===== src/rtl/aes_io_pkg.sv =====
// Shared constants and state type for the AES-128 byte-serial host front end.
package aes_io_pkg;

    localparam int BLOCK_BYTES = 16;
    localparam int BYTE_W      = 8;
    localparam int TIMEOUT_DEF = 64;

    typedef enum logic [2:0] {
        IDLE      = 3'd0,
        LOAD_KEY  = 3'd1,
        LOAD_DATA = 3'd2,
        KICK      = 3'd3,
        WAIT      = 3'd4,
        UNLOAD    = 3'd5
    } io_state_t;

endpackage


===== src/rtl/aes_io_ctrl_if.sv =====
// Host-side streams of aes_io_ctrl: command, input byte stream, output byte stream.
interface aes_io_ctrl_if;
    import aes_io_pkg::*;

    logic              cmd_valid;
    logic              cmd_ready;
    logic              cmd_encrypt;
    logic              cmd_new_key;

    logic              in_valid;
    logic              in_ready;
    logic [BYTE_W-1:0] in_data;

    logic              out_valid;
    logic              out_ready;
    logic [BYTE_W-1:0] out_data;
    logic              out_last;

    modport slave (
        input  cmd_valid, cmd_encrypt, cmd_new_key,
        input  in_valid, in_data,
        input  out_ready,
        output cmd_ready, in_ready,
        output out_valid, out_data, out_last
    );

    modport master (
        output cmd_valid, cmd_encrypt, cmd_new_key,
        output in_valid, in_data,
        output out_ready,
        input  cmd_ready, in_ready,
        input  out_valid, out_data, out_last
    );

endinterface


===== src/rtl/aes_byte_ser.sv =====
// Parallel-load block serializer: presents the loaded block MSB byte first over valid/ready.
module aes_byte_ser
    import aes_io_pkg::*;
#(
    parameter int NBYTES = BLOCK_BYTES
) (
    input  logic                     clk,
    input  logic                     reset,
    input  logic                     load,
    input  logic [NBYTES*BYTE_W-1:0] din,
    output logic                     out_valid,
    input  logic                     out_ready,
    output logic [BYTE_W-1:0]        out_data,
    output logic                     out_last,
    output logic                     done
);

    localparam int IW = $clog2(NBYTES);
    localparam int DW = NBYTES * BYTE_W;

    logic [DW-1:0] sh;
    logic [IW-1:0] idx;

    always_ff @(posedge clk or posedge reset) begin
        if (reset) begin
            sh        <= '0;
            idx       <= '0;
            out_valid <= 1'b0;
        end else if (load) begin
            sh        <= din;
            idx       <= '0;
            out_valid <= 1'b1;
        end else if (out_valid && out_ready) begin
            sh  <= sh << BYTE_W;
            idx <= idx + 1'b1;
            if (out_last)
                out_valid <= 1'b0;
        end
    end

    assign out_data = sh[DW-1 -: BYTE_W];
    assign out_last = out_valid && (idx == IW'(NBYTES - 1));
    assign done     = out_valid && out_ready && out_last;

endmodule


===== src/rtl/aes_io_ctrl.sv =====
// Byte-serial command/key/data loader and result unloader around the AES-128 iterative core.
module aes_io_ctrl
    import aes_io_pkg::*;
#(
    parameter int TIMEOUT = TIMEOUT_DEF
) (
    input  logic                          clk,
    input  logic                          reset,
    aes_io_ctrl_if.slave                  bus,
    output logic [BLOCK_BYTES*BYTE_W-1:0] key_o,
    output logic [BLOCK_BYTES*BYTE_W-1:0] data_o,
    output logic                          sel_cypher,
    output logic                          key_change,
    output logic                          start,
    input  logic                          core_done,
    input  logic [BLOCK_BYTES*BYTE_W-1:0] core_result,
    output logic                          busy,
    output logic                          error
);

    localparam int BLK_W = BLOCK_BYTES * BYTE_W;
    localparam int TW    = $clog2(TIMEOUT + 1);

    io_state_t     state;
    logic [3:0]    bcnt;
    logic [TW-1:0] tcnt;
    logic          key_loaded;

    logic          cmd_hs;
    logic          in_hs;
    logic          last_byte;
    logic          ser_load;
    logic          ser_done;

    assign bus.cmd_ready = (state == IDLE);
    assign bus.in_ready  = (state == LOAD_KEY) || (state == LOAD_DATA);
    assign cmd_hs        = bus.cmd_valid && bus.cmd_ready;
    assign in_hs         = bus.in_valid && bus.in_ready;
    assign last_byte     = (bcnt == 4'(BLOCK_BYTES - 1));
    assign start         = (state == KICK);
    assign busy          = (state != IDLE);
    assign ser_load      = (state == WAIT) && core_done;

    always_ff @(posedge clk or posedge reset) begin
        if (reset) begin
            state      <= IDLE;
            key_o      <= '0;
            data_o     <= '0;
            sel_cypher <= 1'b0;
            key_change <= 1'b0;
            error      <= 1'b0;
            key_loaded <= 1'b0;
            bcnt       <= '0;
            tcnt       <= '0;
        end else begin
            case (state)
                IDLE: begin
                    if (cmd_hs) begin
                        sel_cypher <= bus.cmd_encrypt;
                        key_change <= bus.cmd_new_key;
                        error      <= 1'b0;
                        bcnt       <= '0;
                        if (bus.cmd_new_key)
                            state <= LOAD_KEY;
                        else if (key_loaded)
                            state <= LOAD_DATA;
                        else
                            error <= 1'b1;
                    end
                end
                LOAD_KEY: begin
                    if (in_hs) begin
                        key_o <= {key_o[BLK_W-BYTE_W-1:0], bus.in_data};
                        bcnt  <= bcnt + 1'b1;
                        if (last_byte) begin
                            key_loaded <= 1'b1;
                            bcnt       <= '0;
                            state      <= LOAD_DATA;
                        end
                    end
                end
                LOAD_DATA: begin
                    if (in_hs) begin
                        data_o <= {data_o[BLK_W-BYTE_W-1:0], bus.in_data};
                        bcnt   <= bcnt + 1'b1;
                        if (last_byte) begin
                            bcnt  <= '0;
                            state <= KICK;
                        end
                    end
                end
                KICK: begin
                    tcnt  <= '0;
                    state <= WAIT;
                end
                WAIT: begin
                    // completion wins over timeout when both land on the same cycle
                    if (core_done) begin
                        state <= UNLOAD;
                    end else if (tcnt == TW'(TIMEOUT - 1)) begin
                        error <= 1'b1;
                        state <= IDLE;
                    end else begin
                        tcnt <= tcnt + 1'b1;
                    end
                end
                UNLOAD: begin
                    if (ser_done)
                        state <= IDLE;
                end
                default: state <= IDLE;
            endcase
        end
    end

    aes_byte_ser #(
        .NBYTES (BLOCK_BYTES)
    ) u_ser (
        .clk       (clk),
        .reset     (reset),
        .load      (ser_load),
        .din       (core_result),
        .out_valid (bus.out_valid),
        .out_ready (bus.out_ready),
        .out_data  (bus.out_data),
        .out_last  (bus.out_last),
        .done      (ser_done)
    );

endmodule


===== src/flat_wrapper.sv =====
// flat-port wrapper written by rule: the top's interface ports become plain ports
module aes_io_ctrl_flat import aes_io_pkg::*;
#(
    parameter int TIMEOUT = TIMEOUT_DEF
)
  (clk, reset, key_o, data_o, sel_cypher, key_change, start, core_done, core_result, busy, error, bus_cmd_valid, bus_cmd_encrypt, bus_cmd_new_key, bus_in_valid, bus_in_data, bus_out_ready, bus_cmd_ready, bus_in_ready, bus_out_valid, bus_out_data, bus_out_last);
  aes_io_ctrl_if bus_i ();
  input  logic clk;
  input  logic reset;
  output logic [BLOCK_BYTES*BYTE_W-1:0] key_o;
  output logic [BLOCK_BYTES*BYTE_W-1:0] data_o;
  output logic sel_cypher;
  output logic key_change;
  output logic start;
  input  logic core_done;
  input  logic [BLOCK_BYTES*BYTE_W-1:0] core_result;
  output logic busy;
  output logic error;
  input wire logic [$bits(bus_i.cmd_valid)-1:0] bus_cmd_valid;
  input wire logic [$bits(bus_i.cmd_encrypt)-1:0] bus_cmd_encrypt;
  input wire logic [$bits(bus_i.cmd_new_key)-1:0] bus_cmd_new_key;
  input wire logic [$bits(bus_i.in_valid)-1:0] bus_in_valid;
  input wire logic [$bits(bus_i.in_data)-1:0] bus_in_data;
  input wire logic [$bits(bus_i.out_ready)-1:0] bus_out_ready;
  output wire logic [$bits(bus_i.cmd_ready)-1:0] bus_cmd_ready;
  output wire logic [$bits(bus_i.in_ready)-1:0] bus_in_ready;
  output wire logic [$bits(bus_i.out_valid)-1:0] bus_out_valid;
  output wire logic [$bits(bus_i.out_data)-1:0] bus_out_data;
  output wire logic [$bits(bus_i.out_last)-1:0] bus_out_last;
  assign bus_i.cmd_valid = bus_cmd_valid;
  assign bus_i.cmd_encrypt = bus_cmd_encrypt;
  assign bus_i.cmd_new_key = bus_cmd_new_key;
  assign bus_i.in_valid = bus_in_valid;
  assign bus_i.in_data = bus_in_data;
  assign bus_i.out_ready = bus_out_ready;
  assign bus_cmd_ready = bus_i.cmd_ready;
  assign bus_in_ready = bus_i.in_ready;
  assign bus_out_valid = bus_i.out_valid;
  assign bus_out_data = bus_i.out_data;
  assign bus_out_last = bus_i.out_last;
  aes_io_ctrl #(.TIMEOUT(TIMEOUT)) u_core (.clk(clk), .reset(reset), .bus(bus_i), .key_o(key_o), .data_o(data_o), .sel_cypher(sel_cypher), .key_change(key_change), .start(start), .core_done(core_done), .core_result(core_result), .busy(busy), .error(error));
endmodule

===== config.mk =====
export PLATFORM = asap7
export DESIGN_NAME = aes_io_ctrl_flat
export DESIGN_NICKNAME = d
export VERILOG_FILES = /design/src/rtl/aes_io_pkg.sv /design/src/rtl/aes_io_ctrl_if.sv /design/src/rtl/aes_byte_ser.sv /design/src/rtl/aes_io_ctrl.sv /design/src/flat_wrapper.sv
export SDC_FILE = /design/constraint.sdc
export NUM_CORES = 1
export LEC_CHECK = 0
export ABC_AREA = 1
export CELL_PAD_IN_SITES_DETAIL_PLACEMENT = 1
export CELL_PAD_IN_SITES_GLOBAL_PLACEMENT = 2
export CORE_UTILIZATION = 42
export CORNER = TC
export DETAILED_ROUTE_END_ITERATION = 7
export DONT_BUFFER_PORTS = 1
export HOLD_SLACK_MARGIN = 15.0
export PLACE_DENSITY_LB_ADDON = 0.1
export SYNTH_ARGS = -nofsm -noshare
export SYNTH_HDL_FRONTEND = slang
export SYNTH_SLANG_ARGS = --single-unit
export TNS_END_PERCENT = 30

===== constraint.sdc =====
# times in ps, capacitances in fF
create_clock -name clk -period 1780 [get_ports clk]
set_input_delay 356 -clock clk [delete_from_list [all_inputs] [get_ports clk]]
set_output_delay 356 -clock clk [all_outputs]
set_load 10 [all_outputs]

===== asap7_excerpts/config.mk =====
# Excerpt of asap7/config.mk
# The design's config.mk overrides what is set with ?=.
export DONT_USE_CELLS          = *x1p*_ASAP7* *xp*_ASAP7*
export DONT_USE_CELLS          += SDF* ICG*
export IO_PLACER_H             ?= M4
export IO_PLACER_V             ?= M5
export MIN_ROUTING_LAYER       ?= M2
export MIN_CLK_ROUTING_LAYER   ?= M4
export MAX_ROUTING_LAYER       ?= M7

===== asap7_excerpts/tech.lef =====
# Excerpt of asap7/lef/asap7_tech_1x_201209.lef
LAYER M1
  TYPE ROUTING ;
  DIRECTION VERTICAL ;
  PITCH 0.036 ;
  WIDTH 0.018 ;
END M1
LAYER M2
  TYPE ROUTING ;
  DIRECTION HORIZONTAL ;
  WIDTH 0.018 ;
  PITCH 0.045 0.036 ;
END M2
LAYER M3
  TYPE ROUTING ;
  DIRECTION VERTICAL ;
  PITCH 0.036 ;
  WIDTH 0.018 ;
END M3
LAYER M4
  TYPE ROUTING ;
  DIRECTION HORIZONTAL ;
  PITCH 0.048 ;
  WIDTH 0.024 ;
END M4
LAYER M5
  TYPE ROUTING ;
  DIRECTION VERTICAL ;
  PITCH 0.048 ;
  WIDTH 0.024 ;
END M5
LAYER M6
  TYPE ROUTING ;
  DIRECTION HORIZONTAL ;
  PITCH 0.064 ;
  WIDTH 0.032 ;
END M6
LAYER M7
  TYPE ROUTING ;
  DIRECTION VERTICAL ;
  PITCH 0.064 ;
  WIDTH 0.032 ;
  TYPE ROUTING ;
  DIRECTION VERTICAL ;
END M7
# Excerpt of asap7/lef/asap7sc7p5t_28_R_1x_220121a.lef
SITE asap7sc7p5t
  CLASS CORE ;
  SIZE 0.054 BY 0.270 ;
END asap7sc7p5t

===== asap7_excerpts/setRC.tcl =====
# Excerpt of asap7/setRC.tcl
# kohm/um and fF/um, for estimates until the routed wires are extracted.
set_layer_rc -layer M2 -resistance 4.62311E-02 -capacitance 1.84542E-01
set_layer_rc -layer M3 -resistance 3.63251E-02 -capacitance 1.53955E-01
set_layer_rc -layer M4 -resistance 2.03083E-02 -capacitance 1.89434E-01
set_layer_rc -layer M5 -resistance 1.93005E-02 -capacitance 1.71593E-01
set_layer_rc -layer M6 -resistance 1.18619E-02 -capacitance 1.76146E-01
set_layer_rc -layer M7 -resistance 1.25311E-02 -capacitance 1.47030E-01
set_wire_rc -signal -resistance 3.23151E-02 -capacitance 1.73323E-01
set_wire_rc -clock -resistance 5.13971E-02 -capacitance 1.44549E-01

===== asap7_excerpts/cells.lib =====
/* Parts of the Liberty data used for synthesis and timing (excerpt, values as in the source). It
   holds, for a selection of cell families, the type with the most total area after synthesis of run
   1. It also covers part of the worst setup path after synthesis of run 1. Delay tables are given
   for some arcs of that path. All files have the units and conditions of the first. Everything else
   is left out. */
/* asap7/lib/NLDM/asap7sc7p5t_AO_RVT_TT_nldm_211120.lib.gz */
library (asap7sc7p5t_AO_RVT_TT_nldm_211120) {
  delay_model : table_lookup;
  capacitive_load_unit (1,ff);
  leakage_power_unit : "1pW";
  time_unit : "1ps";
  voltage_unit : "1V";
  input_threshold_pct_fall : 50;
  input_threshold_pct_rise : 50;
  nom_temperature : 25;
  nom_voltage : 0.7;
  output_threshold_pct_fall : 50;
  output_threshold_pct_rise : 50;
  slew_lower_threshold_pct_fall : 10;
  slew_lower_threshold_pct_rise : 10;
  slew_upper_threshold_pct_fall : 90;
  slew_upper_threshold_pct_rise : 90;
  operating_conditions (PVT_0P7V_25C) {
    process : 1;
    temperature : 25;
    voltage : 0.7;
  }
  cell (AO21x1_ASAP7_75t_R) {
    area : 0.08748;
    leakage_power () {
      value : 121.333;
    }
    pin (Y) {
      direction : output;
      function : "(A1 * A2) + (B)";
    }
    pin (A1) {
      direction : input;
      capacitance : 0.556025;
      rise_capacitance : 0.556025;
      fall_capacitance : 0.547479;
    }
    pin (A2) {
      direction : input;
      capacitance : 0.57002;
      rise_capacitance : 0.57002;
      fall_capacitance : 0.56961;
    }
    pin (B) {
      direction : input;
      capacitance : 0.570737;
      rise_capacitance : 0.56451;
      fall_capacitance : 0.570737;
    }
  }
}
/* asap7/lib/NLDM/asap7sc7p5t_INVBUF_RVT_TT_nldm_220122.lib.gz */
library (asap7sc7p5t_INVBUF_RVT_TT_nldm_211120) {
  lu_table_template (delay_template_7x7_x1) {
    variable_1 : input_net_transition;
    variable_2 : total_output_net_capacitance;
  }
  cell (BUFx3_ASAP7_75t_R) {
    area : 0.08748;
    pin (Y) {
      direction : output;
      function : "A";
      timing () {
        related_pin : "A";
        timing_sense : positive_unate;
        timing_type : combinational;
        cell_fall (delay_template_7x7_x1) {
          index_1 ("5, 10, 20, 40, 80, 160, 320");
          index_2 ("1.44, 2.88, 5.76, 11.52, 23.04, 46.08, 92.16");
          values ( \
            "16.6395, 18.8667, 22.6254, 29.2754, 41.9648, 67.0208, 116.975", \
            "18.3329, 20.5664, 24.3236, 30.9962, 43.6936, 68.7655, 118.733", \
            "22.0225, 24.2364, 27.9728, 34.4761, 47.1618, 72.2073, 122.171", \
            "28.2286, 30.5576, 34.4179, 41.1153, 53.6814, 78.6843, 128.637", \
            "36.802, 39.3076, 43.3931, 50.3196, 63.009, 88.0221, 137.98", \
            "48.5232, 51.374, 55.7983, 62.9923, 75.8811, 100.929, 150.946", \
            "64.3952, 67.6884, 72.6856, 80.5673, 93.6845, 118.575, 168.232" \
          );
        }
      }
    }
    pin (A) {
      direction : input;
      capacitance : 0.62959;
      rise_capacitance : 0.62959;
      fall_capacitance : 0.629566;
    }
  }
  cell (INVx2_ASAP7_75t_R) {
    area : 0.05832;
    pin (Y) {
      direction : output;
      function : "!A";
      timing () {
        related_pin : "A";
        timing_sense : negative_unate;
        timing_type : combinational;
        cell_fall (delay_template_7x7_x1) {
          index_1 ("5, 10, 20, 40, 80, 160, 320");
          index_2 ("1.44, 2.88, 5.76, 11.52, 23.04, 46.08, 92.16");
          values ( \
            "5.72438, 8.12161, 12.8499, 22.1735, 40.862, 78.2716, 153.012", \
            "7.30973, 9.83937, 14.5092, 23.8839, 42.5137, 79.938, 154.639", \
            "9.59509, 12.9774, 18.1067, 27.4291, 46.1422, 83.5147, 158.124", \
            "12.5998, 17.2747, 24.2315, 34.7631, 53.3924, 90.5851, 165.239", \
            "16.4394, 22.9061, 32.6405, 46.77, 67.9027, 104.956, 179.416", \
            "21.1929, 30.1373, 43.4081, 62.7872, 91.71, 134.283, 208.809", \
            "26.7563, 38.9331, 57.5861, 84.5454, 124.127, 182.486, 267.653" \
          );
        }
      }
    }
    pin (A) {
      direction : input;
      capacitance : 1.19281;
      rise_capacitance : 1.19281;
      fall_capacitance : 1.19161;
    }
  }
}
/* asap7/lib/NLDM/asap7sc7p5t_SEQ_RVT_TT_nldm_220123.lib */
library (asap7sc7p5t_SEQ_RVT_TT_nldm_220123) {
  lu_table_template (delay_template_7x7) {
    variable_1 : input_net_transition;
    variable_2 : total_output_net_capacitance;
  }
  cell (DFFASRHQNx1_ASAP7_75t_R) {
    area : 0.37908;
    leakage_power () {
      value : 288.555;
    }
    pin (QN) {
      direction : output;
      function : "IQN";
      timing () {
        related_pin : "CLK";
        timing_sense : non_unate;
        timing_type : rising_edge;
        cell_fall (delay_template_7x7) {
          index_1 ("5, 10, 20, 40, 80, 160, 320");
          index_2 ("0.72, 1.44, 2.88, 5.76, 11.52, 23.04, 46.08");
          values ( \
            "52.3163, 58.133, 67.2161, 80.6453, 102.26, 141.037, 216.121", \
            "54.0278, 59.8579, 68.9454, 82.3745, 103.994, 142.767, 217.848", \
            "57.3852, 63.2169, 72.3062, 85.7377, 107.359, 146.133, 221.215", \
            "63.0432, 68.8819, 77.9739, 91.4094, 113.046, 151.79, 226.828", \
            "71.2421, 77.1001, 86.1947, 99.6339, 121.274, 160.028, 235.072", \
            "82.509, 88.3227, 97.4044, 110.844, 132.466, 171.227, 246.26", \
            "97.6352, 103.419, 112.47, 125.896, 147.549, 186.348, 261.403" \
          );
        }
      }
    }
    pin (CLK) {
      direction : input;
      capacitance : 0.462899;
      rise_capacitance : 0.462899;
      fall_capacitance : 0.461096;
    }
    pin (D) {
      direction : input;
      capacitance : 0.561679;
      rise_capacitance : 0.561679;
      fall_capacitance : 0.558755;
    }
    pin (RESETN) {
      direction : input;
      capacitance : 0.73979;
      rise_capacitance : 0.73979;
      fall_capacitance : 0.737324;
    }
    pin (SETN) {
      direction : input;
      capacitance : 1.07945;
      rise_capacitance : 1.07724;
      fall_capacitance : 1.07945;
    }
    ff (IQN,IQNN) {
      clear : "!SETN";
      clocked_on : "CLK";
      next_state : "!D";
      preset : "!RESETN";
    }
  }
}
/* asap7/lib/NLDM/asap7sc7p5t_SIMPLE_RVT_TT_nldm_211120.lib.gz */
library (asap7sc7p5t_SIMPLE_RVT_TT_nldm_211120) {
  cell (NOR2x1_ASAP7_75t_R) {
    area : 0.08748;
    leakage_power () {
      value : 82.0628;
    }
    pin (Y) {
      direction : output;
      function : "(!A * !B)";
    }
    pin (A) {
      direction : input;
      capacitance : 1.00136;
      rise_capacitance : 0.963743;
      fall_capacitance : 1.00136;
    }
    pin (B) {
      direction : input;
      capacitance : 1.01718;
      rise_capacitance : 1.01718;
      fall_capacitance : 1.01471;
    }
  }
}

======== Yosys cells after proc, flatten, opt, wreduce, memory -nomap -nowiden ========
Cells that the tools add are included.
word-level totals
  register bits ........................... 407
  input port bits ......................... 144
  output and inout bits ................... 273
cells by class
  add/sub/neg operators ................... 3
  equality and inequality tests ........... 20
  mux-type cells .......................... 31
  reductions and logical operators ........ 24
operators by type and width
  cell                                                 number
  two-way mux 128 bit                                  2
  two-way mux 3 bit                                    10
  two-way mux 4 bit                                    5
  one-hot mux 3 bit (6 select lines)                   1
  two-way mux 7 bit                                    2
  one-hot mux 7 bit (2 select lines)                   1
  != test 2 x 1 -> 1 bit, second input constant        6
  nonzero test 2 bit                                   5
  AND reduction 3 bit                                  3
  adder 4 x 1 -> 4 bit, second input constant          2
  equality test 4 bit, second input constant           2
  two-way mux 1 bit                                    8
  != test 2 bit, second input constant                 4
  one-hot mux 4 bit (2 select lines)                   1
  AND reduction 2 bit                                  4
  AND reduction 8 bit                                  1
  adder 7 x 1 -> 7 bit, second input constant          1
  equality test 7 x 6 -> 1 bit, second input constant  1
  equality test 3 x 2 -> 1 bit, second input constant  2
  equality test 3 bit, second input constant           2
  logical AND 1 bit                                    6
  != test 3 bit, second input constant                 2
  AND reduction 4 bit                                  1
  equality test 3 x 1 -> 1 bit, second input constant  1
  5 further kinds                                      5

======== Longest topological paths before layout ========
Gate-level depths: netlist of run 1.
  depth in word-level cells ............... 5
  gate-level depth with buffers ........... 9
  mapped depth without buffers ............ 9

======== Modules after synthesis ========
From an unflattened synthesis of run 1, not the netlist that was laid out.
second synthesis, totals
  cell total of the unflattened synthesis .. 1968
  area total of the unflattened synthesis .. 291.294 µm²
by module, submodules not included
  module        times used  cells each  area each (µm²)  sequential area each (µm²)
  aes_io_ctrl   1           1244        182.571          103.868
  aes_byte_ser  1           724         108.723          50.418

======== Worst setup path before layout of run 1 ========
OpenSTA, ideal clock, no wires.
  path kind ............................... reg2out
  start point ............................. register u_core.state[1]
  end point ............................... output bus_cmd_ready
  arrival time ............................ 219.8 ps
  required time ........................... 1424.0 ps
  path slack .............................. 1204.2 ps
  stages on the path, launching flop included .. 4
  path buffers ............................ 1
  cells stage by stage .................... DFFASRHQNx1 BUFx3 NAND3x1 INVx2
between the ends
  longest elaborated chain between the ends .. 1
RTL lines
  element                 line                source
  from (decl)             aes_io_ctrl.sv:24   io_state_t state;
  from (signal assigned)  aes_io_ctrl.sv:46   state <= IDLE;
  from (signal assigned)  aes_io_ctrl.sv:64   state <= LOAD_KEY;
  from (signal assigned)  aes_io_ctrl.sv:66   state <= LOAD_DATA;
  logical NOT 3 bit       aes_io_ctrl.sv:35   assign bus.cmd_ready = (state == IDLE);
  to (decl)               flat_wrapper.sv:25  output wire logic [$bits(bus_i.cmd_ready)-1:0] bus_cmd_ready;
Every way passes these cells.

======== Worst setup path after layout of run 1 ========
  start point ............................. input bus_out_ready
  end point ............................... register u_core.u_ser.sh[36]
between the ends
  longest elaborated chain between the ends .. 2
RTL lines
  element                       line                source
  from (decl)                   flat_wrapper.sv:24  input wire logic [$bits(bus_i.out_ready)-1:0] bus_out_ready;
  logical AND 1 bit             aes_byte_ser.sv:33  end else if (out_valid && out_ready) begin
  nonzero test 2 bit (no line)  -
  to (signal assigned)          aes_byte_ser.sv:30  sh <= din;
  to (signal assigned)          aes_byte_ser.sv:34  sh <= sh << BYTE_W;
  to (decl)                     aes_byte_ser.sv:21  logic [DW-1:0] sh;
Every way passes these cells.
A chain may end at the register's enable or synchronous reset.

======== The excerpt's cells in the synthesized netlist of run 1 ========
instances and area
  library cell      number  area (µm²)
  DFFASRHQNx1       407     154.286
  AO21x1            470     41.116
  NOR2x1            259     22.657
  BUFx3             38      3.324
  INVx2             5       0.292
  other types (24)  877     62.461
  total             2056    284.135

======== Cell delays on the worst setup path before layout of run 1 ========
OpenSTA, ideal clock, no wires.
launch
  path kind ............................... reg2out
  launch clock arrival .................... 0.0 ps
arc by arc
  library cell  arc      edge in and out  input transition (ps)  fanout  load (fF)  arc delay (ps)  output arrival (ps)
  DFFASRHQNx1   CLK->QN  rise->fall       0.0                    1       0.63       49.9            49.9
  BUFx3         A->Y     fall->fall       20.4                   6       6.89       29.4            79.2
  NAND3x1       C->Y     fall->rise       20.0                   5       15.20      77.7            157.0
  INVx2         A->Y     rise->fall       146.2                  4       12.67      62.8            219.8
end of the path
  arrival time ............................ 219.8 ps
  required time ........................... 1424.0 ps
  path slack .............................. 1204.2 ps

==> summary.md, run 1 <==
| Metric | Value |
|---|---|
| Relative slew slack | `-0.263` |
| Vias in the first global route | `16939` |
| Clock transition at path regs | `around 15 ps` |
| Resized Gates After CTS | `0` |
| CTS tree | `done` |
| Top post-synthesis cells by area | `DFFASRHQNx1, AO21x1, NOR2x1` |
| Num CTS Buffers | `24` |
| # rows | `96` |
| Die area | `785 um^2` |
| Tmin final | `742 ps` |
| GRT Total Usage | `0.101` |
| Netlist cell types | `29` |
| # H-tree levels | `1` |
| Setup TNS | `0 ps` |
| HPWL Detailed | `4890 um` |
| Unrepaired setup endpoints after global routing | `no` |
| Mapped Area | `284 um^2` |
| Largest net degree at the start of global routing | `~230` |
| Outcome | `finished, violations left` |
| Drt wl/cell | `2.61 um` |
| P per Cell Area | `around 3200 nW/um^2` |
| GRT Residual Overflow | `0` |
| Final GP Congestion | `0.554` |
| Final worst-path setup slack | `about 1000 ps` |
| Setup crit start | `bus_out_ready` |
| Root buffer cell | `BUFx8` |
| Worst r2r src | `u_core.state[2]` |
| Pre-CTS setup slack | `953 ps` |
| Later-pin clock latency in the skew report | `~96 ps` |
| Failing checks | `slew limit` |
| Final setup viols | `0` |
| CTS Hold Bufs | `0` |
| Worst Path Max Fanout | `75` |
| Synth Flop Type | `DFFASRHQNx1` |
| Hold Crit Class | `reg -> reg` |
| Die H | `28.0 um` |
| Yosys warnings | `1` |
| Pleak | `198 nW` |
| Vias per std cell | `between 7 and 8` |
| Die span in x | `28.0 um` |
| Top cells by count, synth | `AO21x1, INVx1, DFFASRHQNx1` |
| # diodes | `0` |
| CORE AREA | `673 um^2` |
| Final nets | `2506` |
| Startpoint types | `primary input` |
| Post-CTS Setup Inserts | `0` |
| Routed via count | `roughly 19000` |
| DRT iter0 DRCs | `625` |
| I/O pins | `417` |
| Crit Path Category | `in -> reg` |
| Clock skew | `9.48 ps` |
| HP Start | `u_core.key_loaded` |
| Drt first pass iters | `4` |
| Sequential area share after synthesis | `0.543` |
| Cell count after synthesis | `2056` |
| Yosys top cell area share | `0.543` |
| Layout fillers | `4371` |
| Worst Path Arrival | `814 ps` |
| P&R area growth vs syn | `8.52%` |
| Critical Path RT | `1852 ps` |
| Final Hold Fails | `0` |
| CTS max path bufs | `3` |
| Placed inst area | `~300 um^2` |
| Final WL | `a little under 7000 um` |
| Area leader, netlist | `DFFASRHQNx1` |
| #FFs+latches synth | `between 400 and 500` |
| Max VDD drop | `0.958 mV` |
| Remaining antenna violation count | `0` |
| IO buf count | `0` |
| Clock sink total | `407` |
| Ys async rst share | `1.00` |
| Slew Viols, Final | `86` |
| Max Cap Viol | `0` |
| Mean post-synth cell area | `0.138 um^2` |
| Remaining DRCs | `0` |
| Final instance area | `308 um^2` |
| Worst setup EP type | `register` |
| Achievable Freq | `1.35 GHz` |
| Share of post-route cells with drive strength above 1 | `0.0374` |
| Share of the clock period used by the worst path | `0.417` |
| Slew @ Worst Pin | `roughly 400 ps` |
| Top-count cell post-synth | `AO21x1` |
| Effective utilization at floorplan | `0.422` |
| First-pass GRT wire length | `10200 um` |
## where the power goes
| part | internal, mW | switching, mW | total, mW |
|---|---|---|---|
| clock | 0.113 | 0.0950 | 0.208 |
| sequential | 0.304 | 0.0441 | 0.348 |
| combinational | 0.118 | 0.325 | 0.442 |
| total | 0.534 | 0.464 | 0.998 |
## critical path: stages
cell and delay (ps):
INVx1 6, NOR2x1 64, INVx3 86, AND2x4 59, INVx3 48, BUFx3 92
AO21x1 43
## flip-flops by register name, summed over array words and instances (netlist names)
signal	count
u_core.sel_cypher	1
u_core.u_ser.out_valid	1
u_core.u_ser.sh	128
u_core.key_loaded	1
u_core.u_ser.idx	4
u_core.error	1
u_core.bcnt	4
u_core.key_change	1
u_core.tcnt	7
u_core.data_o	128
u_core.key_o	128
u_core.state	3
## final timing paths
kind	to	slack [ps]	depth (start not counted)
min reg2reg	u_core.key_loaded	56	1
min	u_core.key_loaded	56	1
min in group asynchronous	u_core.key_o[104]	278	1
max reg2reg	u_core.bcnt[2]	1148	7
max	u_core.u_ser.sh[36]	1038	7
max in group asynchronous	u_core.u_ser.sh[60]	1308	2
## area by class of cell
class	instances	area [um^2]	area share
clock buffers	38	9.59	0.0311
well taps	241	7.03	0.0228
clock inverters	4	0.321	0.00104
multi-input cells	1093	99.1	0.321
inverters	414	18.3	0.0592
flip-flops and latches	407	154	0.500
tie cells	407	17.8	0.0577
repair buffers	15	1.95	0.00634
## routing by layer
| metal | wire [um] | up-vias | share of wire | global-route usage |
|---|---|---|---|---|
| M1 | - | 6642 | - | - |
| M2 | 2510 | 10599 | 0.37 | 0.226 |
| M3 | 3210 | 981 | 0.47 | 0.199 |
| M4 | 779 | 285 | 0.11 | 0.0485 |
| M5 | 343 | 2 | 0.050 | 0.0278 |
| M6 | 0 | 2 | 0 | 0 |
| M7 | 0 | - | 0 | 0 |
## cells in the final DEF (no fill, tap or decap), drive strengths merged
master | synthesis | final
AOI21 | 21 | 21
OA211 | 2 | 2
INV | 414 | 418
NAND2 | 28 | 28
AND2 | 5 | 5
AO22 | 9 | 9
DFFASRHQN | 407 | 407
AO21 | 470 | 470
TIEHI | 1 | 407
BUF | 141 | 53
OR2 | 1 | 1
AND3 | 237 | 237
NOR2 | 263 | 263
NAND3 | 6 | 6
OR3 | 3 | 3
AOI22 | 2 | 2
OA21 | 9 | 9
OR4 | 1 | 1
AOI211 | 1 | 1
OAI21 | 33 | 33
NOR3 | 2 | 2
## stage by stage
step                      utilization  power [mW]  std cells  hold slack (ps)
final                           0.458       0.998       2619             56.0
after global routing            0.458        1.03       2619             57.8
after CTS                       0.457        1.00       2618             56.4
after detailed placement        0.443       0.797       2576             56.8
after global placement          0.443       0.793       2576             55.3
after floorplan                     -       0.774       2462             53.8
## cell families (layout without fill, tap and decap cells)
| group | after synthesis | after routing | synth area share |
|---|---|---|---|
| buf+inv | 555 | 471 | 0.108 |
| flops | 407 | 407 | 0.543 |
| other cells | 1 | 407 | 0.000154 |
| compound gates | 547 | 547 | 0.177 |
| simple gates | 546 | 546 | 0.172 |
Note: power is estimated with default switching activity, not from simulation.
==> run 2: changes to the inputs <==
--- a/config.mk
+++ b/config.mk
@@ -5,10 +5,10 @@
 export SDC_FILE = /design/constraint.sdc
 export NUM_CORES = 1
 export LEC_CHECK = 0
-export ABC_AREA = 1
+export ABC_AREA = 0
 export CELL_PAD_IN_SITES_DETAIL_PLACEMENT = 1
 export CELL_PAD_IN_SITES_GLOBAL_PLACEMENT = 2
-export CORE_UTILIZATION = 42
+export CORE_UTILIZATION = 38
 export CORNER = TC
 export DETAILED_ROUTE_END_ITERATION = 7
 export DONT_BUFFER_PORTS = 1
==> constraint.sdc (replaced) <==
# times in ps, capacitances in fF
create_clock -name clk -period 667 [get_ports clk]
set_input_delay 133.4 -clock clk [delete_from_list [all_inputs] [get_ports clk]]
set_output_delay 133.4 -clock clk [all_outputs]
set_load 10 [all_outputs]
==> summary.md, run 2 <==
| Metric | Value |
|---|---|
| Remaining DRCs | `0 (unchanged)` |
| # diodes | `0 (unchanged)` |
| Outcome | `finished, final reports clean` |
| CTS max path bufs | `3 (unchanged)` |
| Clock sink total | `407 (unchanged)` |
| Final GP Congestion | `0.563 (+1.6%)` |
| Unrepaired setup endpoints after global routing | `no` |
| Synth Flop Type | `DFFASRHQNx1` |
| GRT Total Usage | `0.0951 (-0.00640)` |
| Clock skew | `9.43 ps (-0.0492 ps)` |
| CTS tree | `done` |
| DRT iter0 DRCs | `494 (-21%)` |
| Pleak | `196 nW (-0.84%)` |
| Vias in the first global route | `16748 (-1.1%)` |
| Slew Viols, Final | `0 (-100%)` |
| Clock transition at path regs | `17 ps (+2 ps)` |
| Drt wl/cell | `2.72 um (+4.2%)` |
| I/O pins | `417 (unchanged)` |
| Final setup viols | `0 (unchanged)` |
| Top cells by count, synth | `DFFASRHQNx1, INVx1, OA21x2` |
| Setup TNS | `0 ps (unchanged)` |
| Sequential area share after synthesis | `0.556 (+0.0129)` |
| Worst Path Max Fanout | `8 (-89%)` |
| CTS Hold Bufs | `0 (unchanged)` |
| Yosys warnings | `1 (unchanged)` |
| Most used cells in the layout excluding fill and tap cells | `DFFASRHQNx1, TIEHIx1, INVx1` |
| Final nets | `2393 (-4.5%)` |
| Effective utilization at floorplan | `0.385 (-0.0367)` |
| Worst Path Arrival | `309 ps (-505 ps)` |
| Startpoint types | `register` |
| Top-count cell post-synth | `DFFASRHQNx1` |
| P per Cell Area | `13400 nW/um^2 (+310%)` |
| Share of the clock period used by the worst path | `0.663` |
| Critical Path RT | `534 ps (-1318 ps)` |
| Placed inst area | `294 um^2 (-1.3%)` |
| Netlist cell types | `33 (+14%)` |
| Ys async rst share | `1.00 (unchanged)` |
| Num CTS Buffers | `24 (unchanged)` |
| Final WL | `6840 um (about the same)` |
| Yosys top cell area share | `0.556 (+0.0129)` |
| # rows | `99 (+3.1%)` |
| Vias per std cell | `7.06 (-0.18%)` |
| Inst Count DP | `2470 (-4.1%)` |
| Routed via count | `17737 (-4.2%)` |
| Slew @ Worst Pin | `279 ps (-125 ps)` |
| Mapped Area | `278 um^2 (-2.3%)` |
| Area leader, netlist | `DFFASRHQNx1` |
| Final Hold Fails | `0 (unchanged)` |
| Root buffer cell | `BUFx8` |
| Max Cap Viol | `0 (unchanged)` |
| Achievable Freq | `2.26 GHz` |
| Resized Gates After CTS | `0 (unchanged)` |
| Mean post-synth cell area | `0.144 um^2 (+3.9%)` |
| Hold Crit Class | `in -> async` |
| Relative slew slack | `0.129 (+0.392)` |
| Tmin final | `442 ps` |
| Remaining antenna violation count | `0 (unchanged)` |
| IO buf count | `0 (unchanged)` |
| GRT Residual Overflow | `0 (unchanged)` |
| Top post-synthesis cells by area | `DFFASRHQNx1, OA21x2, AO21x1` |
| Die span in x | `29.0 um (+3.6%)` |
| Die area | `842 um^2 (+7.4%)` |
| #FFs+latches synth | `407 (unchanged)` |
| Total power | `4.09 mW (+310%)` |
| P&R area growth vs syn | `9.97%` |
| Cell count after synthesis | `1933 (-6.0%)` |
| Worst setup EP type | `output port` |
| Final instance area | `305 um^2 (-1.0%)` |
| Drt first pass iters | `4 (unchanged)` |
| Crit Path Category | `reg -> out` |
| Largest net degree at the start of global routing | `143 (-38%)` |
| # H-tree levels | `1 (unchanged)` |
| Die H | `29.0 um (+3.6%)` |
| Post-CTS Setup Inserts | `0 (unchanged)` |
| CORE AREA | `720 um^2 (+7.0%)` |
| Non-filler cells, final | `2514 (-4.0%)` |
| Biggest regs | `u_core.data_o: 128 flops, u_core.key_o: 128 flops, u_core.u_ser.sh: 128 flops` |
| First-pass GRT wire length | `10100 um (-0.91%)` |
| Share of post-route cells with drive strength above 1 | `0.214 (+0.177)` |
| HPWL Detailed | `4790 um (-1.9%)` |
| Max VDD drop | `4.53 mV (+370%)` |
| Layout fillers | `4479 (+2.5%)` |
| Later-pin clock latency in the skew report | `98 ps (+2 ps)` |
run 2: changes by cell type in the layout (fill, tap and decap cells not counted), moves of 17 or more:
cell,before,now
NOR2x1,259,4
OA21x2,9,263
NAND2x1,24,244
AND3x1,237,18
AO21x1,470,261
OA211x2,2,122
OAI21x1,33,7
OR2x2,1,18
run 2: logic make-up (layout without fill, tap and decap cells):
group,count (synthesis),after routing,synth area share
DFF,407,407,0.556
and+or+nand+nor,314,314,0.100
xor gates and xnor gates,2,2,0.00116
AOI/OAI and AO/OA,666,666,0.239
buffers and inverters,543,470,0.103
other,1,407,0.000158
run 2: worst paths after layout:
kind | startpoint | endpoint | slack [ps] | depth (start not counted)
min in group clk | core_result[28] | u_core.u_ser.sh[28] | 39 | 1
max in group asynchronous | reset | u_core.data_o[6] | 355 | 3
max reg2reg | u_core.state[2] | u_core.u_ser.sh[12] | 240 | 6
min reg2reg | u_core.tcnt[6] | u_core.tcnt[6] | 55 | 1
max | u_core.state[0] | start | 225 | 2
min | reset | u_core.u_ser.sh[124] | 15 | 1
run 2: worst max-delay path, cell delays in order, from the launching register on:
cell	delay, ps
DFFASRHQNx1	85
INVx1	36
AND3x1	86
run 2: power by group:
part	total (mW)	internal [mW]	switching [mW]	leakage, nW
combinational	2.09	0.655	1.43	103
clock	0.576	0.314	0.262	15.8
sequential	1.42	1.23	0.195	77.3
total	4.09	2.20	1.89	196
run 2: area by class of cell:
class,count,area [um^2],area share
clock inverters,4,0.583,0.00191
repair buffers,20,2.68,0.00879
multi-input cells,982,94.6,0.310
inverters,407,18.1,0.0591
flip-flops and latches,407,154,0.505
well taps,248,7.23,0.0237
tie cells,407,17.8,0.0583
clock buffers,39,10.0,0.0328
run 2: metrics by stage:
step                      hold WS (ps)   util  setup slack, ps
after floorplan                   53.7      -              166
after global placement            55.9  0.408              258
after detailed placement          56.9  0.408              249
after CTS                         22.1  0.423              218
after global routing              17.7  0.424              208
final                             15.3  0.424              225
run 2: layer usage:
metal,wire (um),vias up,part of all wire,track usage
M1,-,6339,-,-
M2,2300,10160,0.34,0.196
M3,3030,920,0.44,0.178
M4,997,314,0.15,0.0608
M5,509,4,0.074,0.0383
M6,0,0,0,0
M7,0,-,0,0
==> run 3: changes to the inputs <==
==> constraint.sdc (replaced) <==
# times in ps, capacitances in fF
create_clock -name clk -period 360 [get_ports clk]
set_input_delay 72 -clock clk [delete_from_list [all_inputs] [get_ports clk]]
set_output_delay 72 -clock clk [all_outputs]
set_load 10 [all_outputs]
==> summary.md, run 3 (synthesis gave the netlist of run 2 again) <==
| Metric | Value |
|---|---|
| Effective utilization at floorplan | `0.385 (unchanged)` |
| I/O pins | `417 (unchanged)` |
| Final nets | `2831 (+18%)` |
| Later-pin clock latency in the skew report | `97 ps (about the same)` |
| # H-tree levels | `1 (unchanged)` |
| Final instance area | `338 um^2 (+11%)` |
| Relative slew slack | `0.238 (+0.109)` |
| # diodes | `0 (unchanged)` |
| GRT Residual Overflow | `0 (unchanged)` |
| Worst r2r path cells | `5 (-1)` |
| Pre-CTS setup slack | `45.7 ps (-203 ps)` |
| Largest net degree at the start of global routing | `123 (-14%)` |
| Non-filler cells, final | `2952 (+17%)` |
| Clock sink total | `407 (unchanged)` |
| Final Hold Fails | `0 (unchanged)` |
| Worst r2r src | `u_core.state[2]` |
| Worst setup EP type | `register` |
| CP max-delay cell | `DFFASRHQNx1` |
| Setup crit start | `u_core.state[2]` |
| Max Cap Viol | `0 (unchanged)` |
| CTS tree | `done` |
| Achievable Freq | `2.69 GHz` |
| Num CTS Buffers | `25 (+4.2%)` |
| Final setup viols | `41 (+41)` |
| Share of the clock period used by the worst path | `1.03` |
| Remaining DRCs | `0 (unchanged)` |
| Crit-path cells | `INVx3, OR4x1, BUFx24, NAND2x1, OA21x2` |
| Routed via count | `20071 (+13%)` |
| Root buffer cell | `BUFx8` |
| CORE AREA | `720 um^2 (unchanged)` |
| Fin util | `0.469 (+0.0455)` |
| Vias in the first global route | `19049 (+14%)` |
| Worst Path Buf+Inv | `2 (+1)` |
| HPWL Detailed | `4860 um (+1.5%)` |
| M2 Resource Use GR | `0.219 (+0.0226)` |
| Critical Path RT | `433 ps (-100 ps)` |
| Most used cells in the layout excluding fill and tap cells | `BUFx2, DFFASRHQNx1, TIEHIx1` |
| IO buf count | `0 (unchanged)` |
| Vias per std cell | `6.80 (-3.6%)` |
| Clock skew | `9.85 ps (+0.418 ps)` |
| Drt first pass iters | `4 (unchanged)` |
| Placed inst area | `297 um^2 (+0.89%)` |
| Failing checks | `setup timing` |
| Worst Path Max Fanout | `107 (+99)` |
| Die span in x | `29.0 um (unchanged)` |
| Tmin final | `371 ps` |
| GRT Total Usage | `0.104 (+0.00844)` |
| WP depth | `5 (+3)` |
| CTS max path bufs | `3 (unchanged)` |
| Clock transition at path regs | `17 ps (about the same)` |
| Slew Viols, Final | `0 (unchanged)` |
| Crit path capture | `u_core.key_o[52]` |
| Outcome | `finished, violations left` |
| Die area | `842 um^2 (unchanged)` |
| Final WL | `7440 um (+8.8%)` |
| P&R area growth vs syn | `21.8%` |
| Drt wl/cell | `2.52 um (-7.3%)` |
| Worst reg-to-reg setup slack | `-11 ps (-251 ps)` |
| Final worst-path setup slack | `-11.1 ps (-236 ps)` |
| Remaining antenna violation count | `0 (unchanged)` |
| Reg-to-Reg End | `u_core.key_o[52]` |
| Max VDD drop | `9.36 mV (+110%)` |
| # rows | `99 (unchanged)` |
| Crit Path Category | `reg -> reg` |
| DRT iter0 DRCs | `573 (+16%)` |
| M3 Use GR | `0.214 (+0.0355)` |
| Worst hold slack | `21.0 ps (+5.71 ps)` |
| Slew @ Worst Pin | `244 ps (-35.0 ps)` |
| Pleak | `231 nW (+18%)` |
| Inst Count DP | `2486 (+0.65%)` |
| Slowest stage delay, CP | `84 ps (-2 ps)` |
| Share of post-route cells with drive strength above 1 | `0.343 (+0.129)` |
| Cell type group with the largest total delay on the critical path | `simple AND/OR/NAND/NOR gates` |
| Startpoint types | `register` |
| Gr busiest metal | `M2` |
| P per Cell Area | `23500 nW/um^2 (+76%)` |
| GR Util M4 | `0.0535 (-0.00730)` |
| Final GP Congestion | `0.564 (+0.32%)` |
| Commonest non-fill, non-tap cell in the layout | `BUFx2` |
| Biggest regs | `u_core.data_o: 128 flops, u_core.key_o: 128 flops, u_core.u_ser.sh: 128 flops` |
| Die H | `29.0 um (unchanged)` |
| First-pass GRT wire length | `11100 um (+11%)` |
| Hold Crit Class | `in -> reg` |
| Worst Path Arrival | `444 ps (+135 ps)` |
## run 3: cell types whose count changed in the layout (fill, tap and decap cells not counted), sizes merged
cell  change
INV       +4
BUF     +434
## run 3: layout make-up
class | count | area, um^2
clock inverters | 8 | 0.977
inverters | 407 | 18.1
flip-flops and latches | 407 | 154
tie cells | 407 | 17.8
clock buffers | 36 | 9.19
fillers | 4798 | 382
well taps | 248 | 7.23
repair buffers | 457 | 35.6
multi-input cells | 982 | 94.8
## run 3: worst min path at each step
stage / from / end / slack (ps) / cells past startpoint
after floorplan: u_core.key_loaded / u_core.key_loaded / 54 / 1
after CTS: bus_cmd_new_key / u_core.key_change / 15 / 3
after global placement: u_core.tcnt[6] / u_core.tcnt[6] / 56 / 1
after detailed placement: u_core.key_loaded / u_core.key_loaded / 56 / 1
final: bus_cmd_valid / u_core.state[1] / 21 / 4
after global routing: bus_cmd_new_key / u_core.state[0] / 18 / 3
## run 3: worst register-to-register path: stages, from the launching register on
cell and delay [ps]:
DFFASRHQNx1 84, INVx3 24, OR4x1 55, BUFx24 40, NAND2x1 119, OA21x2 28
## run 3: timing repair
action,in CTS,in global routing
setup endpoints to repair,1,7
hold endpoints to repair,271,1
setup buffers,1,0
hold buffers,420,1
pin swaps,0,6
resized for setup,0,5
## run 3: per-stage QoR
| step | total power [mW] | setup TNS (ps) |
|---|---|---|
| floorplan | 6.30 | 0 |
| global placement | 6.58 | 0 |
| detailed placement | 6.61 | 0 |
| CTS | 7.97 | 0 |
| global route | 8.22 | -0.742 |
| finish | 7.96 | -142 |
## run 3: power by group
group          switching (mW)  internal (mW)  total (mW)
registers               0.361           2.27        2.64
clock network           0.499          0.542        1.04
logic                    2.79           1.49        4.28
## run 3: per-layer routing
layer,wire [um],part of all wire
M4,999,0.13
M2,2510,0.34
M5,329,0.044
M3,3610,0.48
M6,0,0
M7,0,0
